File: config.mk
export PLATFORM = ihp-sg13g2
export DESIGN_NAME = i2c_slave_responder
export DESIGN_NICKNAME = d
export VERILOG_FILES = /design/src/rtl/i2c_defs.sv /design/src/rtl/i2c_bus_sync.sv /design/src/rtl/i2c_slave_responder.sv
export SDC_FILE = /design/constraint.sdc
export NUM_CORES = 1
export LEC_CHECK = 0
export ABC_AREA = 0
export BUFFER_PORTS_ARGS = -buffer_cell sg13g2_buf_2
export CAP_MARGIN = 20
export CORE_MARGIN = 25
export CORE_UTILIZATION = 52
export DETAILED_ROUTE_END_ITERATION = 8
export PLACE_DENSITY = 0.76
export SLEW_MARGIN = 10
export SYNTH_ARGS = -nofsm -noshare
export SYNTH_HDL_FRONTEND = slang
export SYNTH_SLANG_ARGS = --single-unit
export TNS_END_PERCENT = 20
File: constraint.sdc
create_clock -name CLK -period 1.2 [get_ports CLK]
set_input_delay 0.06 -clock CLK [delete_from_list [all_inputs] [get_ports CLK]]
set_output_delay 0.06 -clock CLK [all_outputs]
set_load 0.05 [all_outputs]
File: src/rtl/i2c_defs.sv
// Shared I2C target definitions: state encodings, ACK/NACK bus levels and byte width.
package i2c_defs;

  localparam int BYTE_W = 8;

  localparam logic I2C_ACK  = 1'b0;
  localparam logic I2C_NACK = 1'b1;

  localparam logic [2:0] ST_IDLE     = 3'd0;
  localparam logic [2:0] ST_ADDR     = 3'd1;
  localparam logic [2:0] ST_ADDR_ACK = 3'd2;
  localparam logic [2:0] ST_RX_BYTE  = 3'd3;
  localparam logic [2:0] ST_RX_ACK   = 3'd4;
  localparam logic [2:0] ST_TX_BYTE  = 3'd5;
  localparam logic [2:0] ST_TX_ACK   = 3'd6;
  localparam logic [2:0] ST_IGNORE   = 3'd7;

  typedef enum logic [2:0] {
    IDLE     = ST_IDLE,
    ADDR     = ST_ADDR,
    ADDR_ACK = ST_ADDR_ACK,
    RX_BYTE  = ST_RX_BYTE,
    RX_ACK   = ST_RX_ACK,
    TX_BYTE  = ST_TX_BYTE,
    TX_ACK   = ST_TX_ACK,
    IGNORE   = ST_IGNORE
  } state_t;

  // Busy covers every state in which this target owns part of the transfer.
  function automatic logic isBusyState(input state_t s);
    return !(s == IDLE || s == ADDR || s == IGNORE);
  endfunction

endpackage

File: src/rtl/i2c_bus_sync.sv
// Brings one raw I2C line into the CLK domain: 2-FF synchronizer, then a detect stage
// that registers the level together with single-cycle rise/fall flags.
module i2c_bus_sync (
  input  logic CLK,
  input  logic RESET,
  input  logic line_i,
  output logic level_o,
  output logic rise_o,
  output logic fall_o
);

  logic meta_q, sync_q, level_q, rise_q, fall_q;

  // Lines reset to the idle-high bus level so that leaving reset never fakes an edge.
  always_ff @(posedge CLK) begin
    if (RESET) begin
      meta_q  <= 1'b1;
      sync_q  <= 1'b1;
      level_q <= 1'b1;
      rise_q  <= 1'b0;
      fall_q  <= 1'b0;
    end else begin
      meta_q  <= line_i;
      sync_q  <= meta_q;
      level_q <= sync_q;
      rise_q  <= sync_q & ~level_q;
      fall_q  <= ~sync_q & level_q;
    end
  end

  assign level_o = level_q;
  assign rise_o  = rise_q;
  assign fall_o  = fall_q;

endmodule

File: src/rtl/i2c_slave_responder.sv
// Byte-level I2C target: START/STOP detection, 7-bit address match, ACK, write and read transfers.
// Read support is compiled in only when I2C_SLAVE_READ_EN is defined; otherwise reads are NACKed.
module i2c_slave_responder
  import i2c_defs::*;
#(
  parameter logic [6:0] SLAVE_ADDR = 7'h48
) (
  input  logic       CLK,
  input  logic       RESET,
  input  logic       SCL,
  input  logic       SDA_In,
  output logic       SDA_PullLow,
  input  logic [7:0] TxData,
  output logic [7:0] RxData,
  output logic       RxValid,
  output logic       TxReq,
  output logic       Busy
);

`ifdef I2C_SLAVE_READ_EN
  localparam logic READ_OK = 1'b1;
`else
  localparam logic READ_OK = 1'b0;
`endif
  localparam logic [3:0] LAST_BIT = 4'(BYTE_W - 1);

  logic sclLevel, sclRise, sclFall;
  logic sdaLevel, sdaRise, sdaFall;
  logic startDet, stopDet;

  state_t            state_q, state_d;
  logic [3:0]        bitCnt_q, bitCnt_d;
  logic [BYTE_W-1:0] shift_q, shift_d, shiftIn;
  logic              pull_q, pull_d;
  logic [BYTE_W-1:0] rxData_q, rxData_d;
  logic              rxValid_q, rxValid_d;
  logic              txReq_q, txReq_d;
  logic              unusedBits;

  i2c_bus_sync u_sclSync (
    .CLK     (CLK),
    .RESET   (RESET),
    .line_i  (SCL),
    .level_o (sclLevel),
    .rise_o  (sclRise),
    .fall_o  (sclFall)
  );

  i2c_bus_sync u_sdaSync (
    .CLK     (CLK),
    .RESET   (RESET),
    .line_i  (SDA_In),
    .level_o (sdaLevel),
    .rise_o  (sdaRise),
    .fall_o  (sdaFall)
  );

  assign startDet = sdaFall & sclLevel;
  assign stopDet  = sdaRise & sclLevel;
  assign shiftIn  = {shift_q[BYTE_W-2:0], sdaLevel};

  always_ff @(posedge CLK) begin
    if (RESET) begin
      state_q   <= IDLE;
      bitCnt_q  <= '0;
      shift_q   <= '0;
      pull_q    <= 1'b0;
      rxData_q  <= '0;
      rxValid_q <= 1'b0;
      txReq_q   <= 1'b0;
    end else begin
      state_q   <= state_d;
      bitCnt_q  <= bitCnt_d;
      shift_q   <= shift_d;
      pull_q    <= pull_d;
      rxData_q  <= rxData_d;
      rxValid_q <= rxValid_d;
      txReq_q   <= txReq_d;
    end
  end

  // Bus conditions outrank SCL edges seen in the same cycle, and always let go of SDA.
  always_comb begin
    state_d   = state_q;
    bitCnt_d  = bitCnt_q;
    shift_d   = shift_q;
    pull_d    = pull_q;
    rxData_d  = rxData_q;
    rxValid_d = 1'b0;
    txReq_d   = 1'b0;

    if (stopDet) begin
      state_d  = IDLE;
      bitCnt_d = '0;
      pull_d   = 1'b0;
    end else if (startDet) begin
      state_d  = ADDR;
      bitCnt_d = '0;
      pull_d   = 1'b0;
    end else begin
      case (state_q)
        IDLE: begin
        end

        ADDR: begin
          if (sclRise) begin
            shift_d  = shiftIn;
            bitCnt_d = bitCnt_q + 4'd1;
            if (bitCnt_q == LAST_BIT) begin
              bitCnt_d = '0;
              if (shiftIn[BYTE_W-1:1] == SLAVE_ADDR && (READ_OK || !shiftIn[0])) begin
                state_d = ADDR_ACK;
              end else begin
                state_d = IGNORE;
              end
            end
          end
        end

        // First fall after the 8th bit grabs SDA; the following fall ends the ACK slot.
        ADDR_ACK, RX_ACK: begin
          if (sclFall) begin
            if (!pull_q) begin
              pull_d = ~I2C_ACK;
            end else begin
              pull_d   = ~I2C_NACK;
              bitCnt_d = '0;
              state_d  = RX_BYTE;
`ifdef I2C_SLAVE_READ_EN
              if (state_q == ADDR_ACK && shift_q[0]) begin
                state_d = TX_BYTE;
                shift_d = TxData;
                pull_d  = ~TxData[BYTE_W-1];
                txReq_d = 1'b1;
              end
`endif
            end
          end
        end

        RX_BYTE: begin
          if (sclRise) begin
            shift_d  = shiftIn;
            bitCnt_d = bitCnt_q + 4'd1;
            if (bitCnt_q == LAST_BIT) begin
              bitCnt_d  = '0;
              rxData_d  = shiftIn;
              rxValid_d = 1'b1;
              state_d   = RX_ACK;
            end
          end
        end

`ifdef I2C_SLAVE_READ_EN
        TX_BYTE: begin
          if (sclFall) begin
            if (bitCnt_q == LAST_BIT) begin
              pull_d   = ~I2C_NACK;
              bitCnt_d = '0;
              state_d  = TX_ACK;
            end else begin
              shift_d  = {shift_q[BYTE_W-2:0], 1'b0};
              pull_d   = ~shift_q[BYTE_W-2];
              bitCnt_d = bitCnt_q + 4'd1;
            end
          end
        end

        // A NACK ends the read at once; an ACK reloads on the fall that closes the slot.
        TX_ACK: begin
          if (sclRise && sdaLevel == I2C_NACK) begin
            state_d = IGNORE;
          end else if (sclFall) begin
            shift_d  = TxData;
            pull_d   = ~TxData[BYTE_W-1];
            txReq_d  = 1'b1;
            bitCnt_d = '0;
            state_d  = TX_BYTE;
          end
        end
`endif

        IGNORE: begin
        end

        default: begin
          state_d = IDLE;
          pull_d  = 1'b0;
        end
      endcase
    end
  end

`ifdef I2C_SLAVE_READ_EN
  assign unusedBits = shift_q[BYTE_W-1];
`else
  assign unusedBits = ^{TxData, shift_q[BYTE_W-1]};
`endif

  assign SDA_PullLow = pull_q;
  assign RxData      = rxData_q;
  assign RxValid     = rxValid_q;
  assign TxReq       = txReq_q;
  assign Busy        = isBusyState(state_q);

endmodule

==> flow_summary.json, run 1 <==
{
  "total_power_mw": 2.15,
  "timing.final.crit_period_ns": 1.15,
  "setup_viol_count_final": 0,
  "postSynthCellCount": 175,
  "wire_per_inst_um": 18.5,
  "tritoncts": "built",
  "drt.antenna.violating_nets": 0,
  "htreeDepth": 3,
  "worst_path_dominant_cell_family": "simple AND/OR/NAND/NOR gates",
  "critPathArrivalTime_ns": 1.25,
  "crit-reg2reg-launch": "state_q[0]$_SDFFE_PP0P_",
  "cts-root-to-sink-buffers": 2,
  "min-delay-path-class": "primary input to flop",
  "timing.final.max_slew_violations": 0,
  "n_tap_cell": 0,
  "cellLeakagePower_nw": 129,
  "cp_max_fo": 7,
  "worstSetupPathType": "flop to flop",
  "clkTransAtPathRegs_ns": 0.04,
  "post_synth.cell_area_avg_um2": 17.0,
  "dp_hpwl_um": 3460,
  "netlist.area_leader.share": 0.560,
  "grt-busiest-layer": "Metal2",
  "cp.depth": 5,
  "grt_start_max_net_pins": 9,
  "power-per-cell-area_nw_per_um2": 613,
  "metal3_use_gr": 0.0649,
  "setup.worst_path.start_class": "flop",
  "tightestPinTransition_ns": 0.241,
  "cp-end-kind": "flop",
  "num_antenna_cells": 0,
  "first_global_vias": 1337,
  "clkLatencyLatePin_ns": 0.22,
  "timing_hold_violations_final": 0,
  "finalCritPeriodShare": 0.958,
  "skew_ns": 0.00482,
  "initial_core_util": 0.553,
  "core-area_um2": 5380,
  "irDropWorstVdd_mv": 5.57,
  "ys_ff_latch": 34,
  "num-nets-final": 249,
  "drt_wl_total_um": 4450,
  "min_path_cells": 2,
  "routabilityCongestion": 0.497,
  "vias": 1327,
  "layout-drive-gt1-share": 0.116,
  "synth_top_flop_cell": "dfrbpq_1",
  "yosysWarnings": 1,
  "final_design_area_no_fill_um2": 3510,
  "netlist-cell-type-count": 31,
  "worstHoldStart": "RESET",
  "reg2reg_depth": 5,
  "r2r_slack_ns": 0.05,
  "crit_path_cell_chain": "nand3b_1, buf_1, nor3_1, xor2_1, and3_1",
  "cts_inserted_buffers": 9,
  "placed_cell_area_um2": 3300,
  "cp_slowest_cell": "dfrbpq_1",
  "synth_sequential_area_ratio": 0.560,
  "timing.fmax_ghz": 0.869,
  "rsz0062_at_grt": "true",
  "cp.buffers_inverters": 1,
  "detail_route.drc_violations": 0,
  "metal4_usage_in_global_routing": 0.00235,
  "grt_use_metal2": 0.107,
  "total_negative_slack_ns": 0,
  "outcome": "completed",
  "timing.critical_path.slowest_cell_delay_ns": 0.25,
  "whs_endpoint": "u_sclSync.rise_o$_SDFF_PP0_",
  "drt_pre_antenna_iters": 4,
  "chipHeight_um": 126,
  "post_synth_main_area_contributors": "dfrbpq_1 (56%), a21oi_1 (7.3%), o21ai_1 (4.3%)",
  "post-synth-top-area-cell": "dfrbpq_1",
  "global_route.overflow_total": 0,
  "fp-row-count": 19,
  "cts_num_sinks": 34,
  "grt_pass1_wl_um": 7410,
  "syn-cell-area_um2": 2980,
  "grt_util_all_layers": 0.0422,
  "drv_fanout": 0,
  "max-cap-violations": 0,
  "initialDrtViolationCount": 127,
  "clock-root-buffer": "buf_4",
  "worstPathRequired_ns": 1.30,
  "r2r_end": "bitCnt_q[2]$_SDFFE_PP0P_",
  "io_pins": 24,
  "grt_antenna_before_repair": 0,
  "max_slew_margin": 0.904,
  "numPortBuffers": 14,
  "avgViaCountPerCell": 5.51,
  "syn_to_final_growth_pct": 17.9,
  "floorplan.die.width_um": 126,
  "dieArea_um2": 15800
}
-- kinds of logic (layout without fill, tap and decap cells) --
| family | after synthesis | in the layout | share of synthesized area |
|---|---|---|---|
| buffers and inverters | 20 | 53 | 0.0616 |
| and+or+nand+nor | 74 | 74 | 0.226 |
| xor gates and xnor gates | 3 | 3 | 0.0146 |
| AOI/OAI and AO/OA | 42 | 42 | 0.133 |
| other | 2 | 35 | 0.00488 |
| DFF | 34 | 34 | 0.560 |
-- state kept, by name (all words and copies together), names as in the netlist, 3 cells and up --
name      count
bitCnt_q      4
shift_q       7
state_q       3
RxData        8
-- worst max path at each step --
stage / slack, ns / start / to
after global placement: 0.17 / state_q[0]$_SDFFE_PP0P_ / bitCnt_q[2]$_SDFFE_PP0P_
after floorplan: 0.29 / u_sdaSync.fall_o$_SDFF_PP0_ / RxData[2]$_SDFFE_PP0P_
final: 0.05 / state_q[0]$_SDFFE_PP0P_ / bitCnt_q[2]$_SDFFE_PP0P_
after CTS: 0.06 / state_q[0]$_SDFFE_PP0P_ / bitCnt_q[2]$_SDFFE_PP0P_
after detailed placement: 0.09 / state_q[0]$_SDFFE_PP0P_ / bitCnt_q[2]$_SDFFE_PP0P_
after global routing: -0.03 / state_q[0]$_SDFFE_PP0P_ / bitCnt_q[2]$_SDFFE_PP0P_
-- synth_stat cells (4+ instances only) --
cell type,n
buf_4,4
a21oi_1,24
inv_1,9
buf_1,4
nor2_1,6
and2_1,4
or2_1,7
dfrbpq_1,34
nor3_1,7
nor2b_1,6
nand3_1,13
nand2b_1,4
nand2_1,16
o21ai_1,14
-- area by class of cell --
class	instances	area, µm²
timing repair buffer	29	263
multi-input combinational	119	1110
sequential	34	1670
tie	35	254
clock buffer	9	131
clock inverter	6	32.7
fill	278	1870
inverter	9	49.0
-- stage by stage --
| step | instances | util | setup slack (ns) | hold slack (ns) |
|---|---|---|---|---|
| floorplan | 208 | - | 0.285 | 0.165 |
| global placement | 223 | 0.613 | 0.170 | 0.227 |
| detailed placement | 223 | 0.613 | 0.0877 | 0.232 |
| CTS | 238 | 0.643 | 0.0598 | 0.00463 |
| global route | 241 | 0.652 | -0.0296 | 0.00436 |
| finish | 241 | 0.652 | 0.0499 | 0.0194 |
-- power by group --
part	internal [mW]	total, mW	switching [mW]
clock network	0.289	0.554	0.265
logic	0.0206	0.0628	0.0422
registers	1.52	1.53	0.00676
-- layer usage --
layer / routed length (µm) / up-vias
Metal5: 0 / -
Metal4: 121 / 0
Metal3: 1960 / 26
Metal2: 2370 / 587
Metal1: - / 714
-- cells in the final DEF (no fill, tap or decap) --
master          n
dlygate4sd3_1   2
nand4_1         1
tiehi          34
nand3_1        13
nor2_1          6
a221oi_1        2
or2_1           7
nor2b_1         6
xnor2_1         1
buf_4          10
inv_1          15
dfrbpq_1       34
or3_1           2
nor3_1          7
nor2b_2         1
buf_1          11
xor2_1          2
nor3_2          1
and3_1          2
tielo           1
a21oi_1        24
nand2b_2        1
nand2b_1        4
o21ai_1        14
and2_1          4
nand3b_1        2
buf_2          15
nor4_1          1
nand2_1        16
a22oi_1         2
-- worst register-to-register path: cells and delay by family (launching register included) --
family        cells  stage delay, ns
xor+xnor          1            0.15
buf+inv           1            0.15
flops             1            0.25
simple gates      3            0.49
-- repair_timing --
action                                  CTS  global route
endpoints found under the setup margin    0             3
hold buffers                              0             2
gates resized for setup                   0             0
hold endpoints to repair                  0             2
setup buffers                             0             1
Power figures use the tool's default switching activity.
==> run 2: changes to the inputs <==
Settings changed: REMOVE_ABC_BUFFERS from default to 1, SLEW_MARGIN 10 to 20.
==> flow_summary.json, run 2 (synthesis gave the netlist of run 1 again) <==
{
  "power-per-cell-area_nw_per_um2": 609,
  "postCtsHoldBufs": 1,
  "tightestPinTransition_ns": 0.287,
  "critPathArrivalTime_ns": 1.19,
  "detail_route.drc_violations": 0,
  "p_clk_frac": 0.256,
  "initial_core_util": 0.553,
  "cts_repair_resize_count": 0,
  "crit_path_cell_chain": "inv_1, or3_1, buf_1, o21ai_1, a21oi_1",
  "cts_num_sinks": 34,
  "max_slew_margin": 0.885,
  "drt_pre_antenna_iters": 4,
  "num-nets-final": 251,
  "post-place-ws_ns": 0.142,
  "routed-wl-metal4_um": 120,
  "num_antenna_cells": 0,
  "timing.final.max_slew_violations": 0,
  "cp_slowest_cell": "dfrbpq_1",
  "chipHeight_um": 126,
  "setup.worst_path.start_class": "flop",
  "clkTransAtPathRegs_ns": 0.04,
  "global_route.overflow_total": 0,
  "dieArea_um2": 15800,
  "core-area_um2": 5380,
  "timing.fmax_ghz": 0.920,
  "layout-drive-gt1-share": 0.119,
  "vias": 1357,
  "tritoncts": "built",
  "worstHoldStart": "RESET",
  "final_cell_count_no_fill": 243,
  "sw_frac_of_total": 0.145,
  "post-place-cells": 226,
  "routabilityCongestion": 0.473,
  "syn_to_final_growth_pct": 18.4,
  "drv_fanout": 0,
  "min-delay-path-class": "primary input to flop",
  "final_critical_path_setup_slack_ns": 0.113,
  "total_negative_slack_ns": 0,
  "timing_hold_violations_final": 0,
  "clkLatencyLatePin_ns": 0.22,
  "floorplan.die.width_um": 126,
  "cts_setup_buffers": 0,
  "worstPathRequired_ns": 1.30,
  "irDropWorstVdd_mv": 4.15,
  "drt_wl_total_um": 4670,
  "htreeDepth": 3,
  "grt_util_all_layers": 0.0443,
  "min_path_cells": 3,
  "rsz0062_at_grt": "false",
  "power.share.combinational": 0.030,
  "n_tap_cell": 0,
  "drt.antenna.violating_nets": 0,
  "avgViaCountPerCell": 5.58,
  "io_pins": 24,
  "cts_inserted_buffers": 9,
  "numPortBuffers": 14,
  "netSwitchingPower_uw": 310,
  "max-cap-violations": 0,
  "skew_ns": 0.00321,
  "grt_antenna_before_repair": 0,
  "timing.critical_path.slowest_cell_delay_ns": 0.27,
  "detail_route.wirelength.metal2_um": 2610,
  "finalCritPeriodShare": 0.906,
  "total_power_mw": 2.15,
  "wire_per_inst_um": 19.2,
  "setup_viol_count_final": 0,
  "grt_start_max_net_pins": 9,
  "power.share.sequential": 0.714,
  "outcome": "completed",
  "cts-root-to-sink-buffers": 2,
  "metal3RoutedLength_um": 1940,
  "clock-root-buffer": "buf_4",
  "finish.utilization": 0.655,
  "crit-reg2reg-launch": "state_q[1]$_SDFFE_PP0P_",
  "dp_hpwl_um": 3620,
  "internal_power_mw": 1.84,
  "largest_reg_flops": 8,
  "initialDrtViolationCount": 132,
  "grt_pass1_wl_um": 7620,
  "first_global_vias": 1283,
  "fp-row-count": 19,
  "cp-end-kind": "flop",
  "cellLeakagePower_nw": 130,
  "timing.final.crit_period_ns": 1.09,
  "most_used_cells_in_the_layout_excluding_fill_and_tap_cells": "dfrbpq_1 (34), tiehi (34), a21oi_1 (24), nand2_1 (16), buf_2 (16)",
  "n_fill_cell": 277,
  "worstSetupPathType": "flop to flop",
  "crit_path_start": "state_q[1]$_SDFFE_PP0P_",
  "cp_max_fo": 7,
  "reg2reg_depth": 5
}
run 2: cell count changes in the layout (fill, tap and decap cells not counted):
| cell | before | now |
|---|---|---|
| buf_1 | 11 | 12 |
| buf_2 | 15 | 16 |
run 2: final timing paths:
path / endpoint / slack (ns)
max reg2reg: RxData[3]$_SDFFE_PP0P_ / 0.11
max: RxData[3]$_SDFFE_PP0P_ / 0.11
min reg2reg: u_sdaSync.rise_o$_SDFF_PP0_ / 0.27
min: shift_q[3]$_SDFFE_PP0P_ / 0.1
run 2: area by class of cell:
cell class	count	area, µm²	area share
clock buffers	9	131	0.0371
clock inverters	6	32.7	0.00927
inverters	9	49.0	0.0139
multi-input cells	119	1110	0.316
flip-flops and latches	34	1670	0.473
tie cells	35	254	0.0721
repair buffers	31	279	0.0793
run 2: power by group through the flow:
stage	combinational [mW]	sequential [mW]	clock, mW
3_5_place_dp	0.0587	1.55	0
6_report	0.0653	1.53	0.550
2_1_floorplan	0.0350	1.55	0
3_3_place_gp	0.0570	1.55	0
5_1_grt	0.0741	1.53	0.623
4_1_cts	0.0610	1.53	0.569
run 2: worst max-delay path: cells and delay by family (launching register included):
| kind | cells | cell delay [ns] |
|---|---|---|
| flip-flops | 1 | 0.27 |
| buffers and inverters | 2 | 0.27 |
| AND/OR/NAND/NOR | 1 | 0.22 |
| AO/OA/AOI/OAI | 2 | 0.20 |
run 2: stage by stage:
step,area [µm²],hold WS [ns]
6_report,3520,0.0986
5_1_grt,3520,0.0994
3_5_place_dp,3330,0.227
2_1_floorplan,3080,0.113
3_3_place_gp,3330,0.224
4_1_cts,3510,0.00200
run 2: layer usage:
layer,GRT usage,share of wire,vias up
Metal2,0.117,0.56,609
Metal3,0.0658,0.41,32
Metal1,-,-,716
Metal4,0,0.026,0
Metal5,0,0,-
==> run 3: changes to the inputs <==
Settings changed: SETUP_SLACK_MARGIN from default to 0.15.
==> flow_summary.json, run 3 (synthesis gave the netlist of run 1 again) <==
{
  "tritoncts": "built",
  "clkLatencyLatePin_ns": 0.22,
  "chipHeight_um": 126,
  "rsz0062_at_grt": "true",
  "wire_per_inst_um": 19.3,
  "most_used_cells_in_the_layout_excluding_fill_and_tap_cells": "tiehi (34), dfrbpq_1 (33), a21oi_1 (24), buf_2 (19)",
  "drt_wl_total_um": 4830,
  "layout-drive-gt1-share": 0.140,
  "cts_inserted_buffers": 9,
  "grt_start_max_net_pins": 9,
  "core-area_um2": 5380,
  "outcome": "completed",
  "power-per-cell-area_nw_per_um2": 598,
  "n_tap_cell": 0,
  "global_route.overflow_total": 0,
  "finish.utilization": 0.668,
  "routed-wl-metal4_um": 148,
  "drv_fanout": 0,
  "max-cap-violations": 0,
  "max_slew_margin": 0.888,
  "initialDrtViolationCount": 162,
  "largest_reg_flops": 8,
  "cts-root-to-sink-buffers": 2,
  "irDropWorstVdd_mv": 4.15,
  "critPathArrivalTime_ns": 1.12,
  "finalCritPeriodShare": 0.853,
  "grt_antenna_before_repair": 0,
  "setup.worst_path.start_class": "flop",
  "layout.cells.most_common": "tiehi",
  "num-nets-final": 258,
  "metal3RoutedLength_um": 1950,
  "drt_pre_antenna_iters": 4,
  "placed_cell_area_um2": 3330,
  "worstPathRequired_ns": 1.30,
  "post-place-ws_ns": 0.142,
  "clkTransAtPathRegs_ns": 0.04,
  "tightestPinTransition_ns": 0.281,
  "cellLeakagePower_nw": 127,
  "num_antenna_cells": 0,
  "timing_hold_violations_final": 0,
  "worstSetupPathType": "flop to flop",
  "timing.fmax_ghz": 0.977,
  "grt_pass1_wl_um": 7620,
  "routabilityCongestion": 0.473,
  "top_layer_used": "Metal4",
  "syn_to_final_growth_pct": 20.8,
  "final_design_area_no_fill_um2": 3590,
  "timing.final.max_slew_violations": 0,
  "final_critical_path_setup_slack_ns": 0.177,
  "n_fill_cell": 272,
  "r2r_slack_ns": 0.18,
  "dp_hpwl_um": 3620,
  "floorplan.die.width_um": 126,
  "vias": 1366,
  "post_route_worst_hold_slack_ns": 0.0979,
  "cts_num_sinks": 34,
  "detail_route.drc_violations": 0,
  "io_pins": 24,
  "initial_core_util": 0.553,
  "total_negative_slack_ns": 0,
  "drt.antenna.violating_nets": 0,
  "grt_util_all_layers": 0.0443,
  "cp_max_fo": 7,
  "setup_viol_count_final": 0,
  "timing.final.crit_period_ns": 1.02,
  "clock-root-buffer": "buf_4",
  "avgViaCountPerCell": 5.46,
  "htreeDepth": 3,
  "skew_ns": 0.00358,
  "dieArea_um2": 15800,
  "first_global_vias": 1283,
  "detail_route.wirelength.metal2_um": 2720,
  "fp-row-count": 19,
  "numPortBuffers": 14,
  "min-delay-path-class": "primary input to flop",
  "cp-end-kind": "flop"
}
## run 3: changes by cell type in the layout (fill, tap and decap cells not counted), sizes merged
cell  before  now
buf       38   45
## run 3: final cells by class
| class | count | area (µm²) | area share |
|---|---|---|---|
| Tie cell | 35 | 254 | 0.0707 |
| Clock inverter | 6 | 32.7 | 0.00909 |
| Sequential cell | 34 | 1670 | 0.464 |
| Timing Repair Buffer | 38 | 336 | 0.0934 |
| Multi-Input combinational cell | 119 | 1120 | 0.313 |
| Clock buffer | 9 | 131 | 0.0363 |
| Inverter | 9 | 49.0 | 0.0136 |
## run 3: critical path: stages, from the launching register on
cell and delay, ns:
dfrbpq_1 0.21, nand2_1 0.14, or3_1 0.22, buf_2 0.13
o21ai_1 0.11, a21oi_1 0.09
## run 3: where the power goes
part | internal, mW | switching [mW]
clock | 0.289 | 0.261
combinational | 0.0229 | 0.0445
sequential | 1.53 | 0.00617
## run 3: stage by stage
stage | power, mW | instances
2_1_floorplan | 1.58 | 197
5_1_grt | 2.23 | 250
4_1_cts | 2.16 | 242
3_3_place_gp | 1.60 | 226
3_5_place_dp | 1.61 | 226
6_report | 2.15 | 250
## run 3: path summary, 6_finish.rpt
kind,start,endpoint,depth (start not counted)
worst max-delay path,bitCnt_q[0]$_SDFFE_PP0P_,RxData[1]$_SDFFE_PP0P_,5
worst min-delay path,RESET,shift_q[3]$_SDFFE_PP0P_,3
worst max register to register,bitCnt_q[0]$_SDFFE_PP0P_,RxData[1]$_SDFFE_PP0P_,5
worst min register to register,u_sdaSync.sync_q$_SDFF_PP1_,u_sdaSync.rise_o$_SDFF_PP0_,2
## run 3: timing repair
action,4_1_cts,5_1_grt
pin swaps,0,3
endpoints found under the hold margin,1,1
endpoints found under the setup margin,9,22
setup buffers,0,7
hold buffers,1,1
resized for setup,1,5
## run 3: layer usage
layer | vias up | global-route usage
Metal2 | 596 | 0.117
Metal1 | 732 | -
Metal4 | 0 | 0
Metal3 | 38 | 0.0658
Metal5 | - | 0
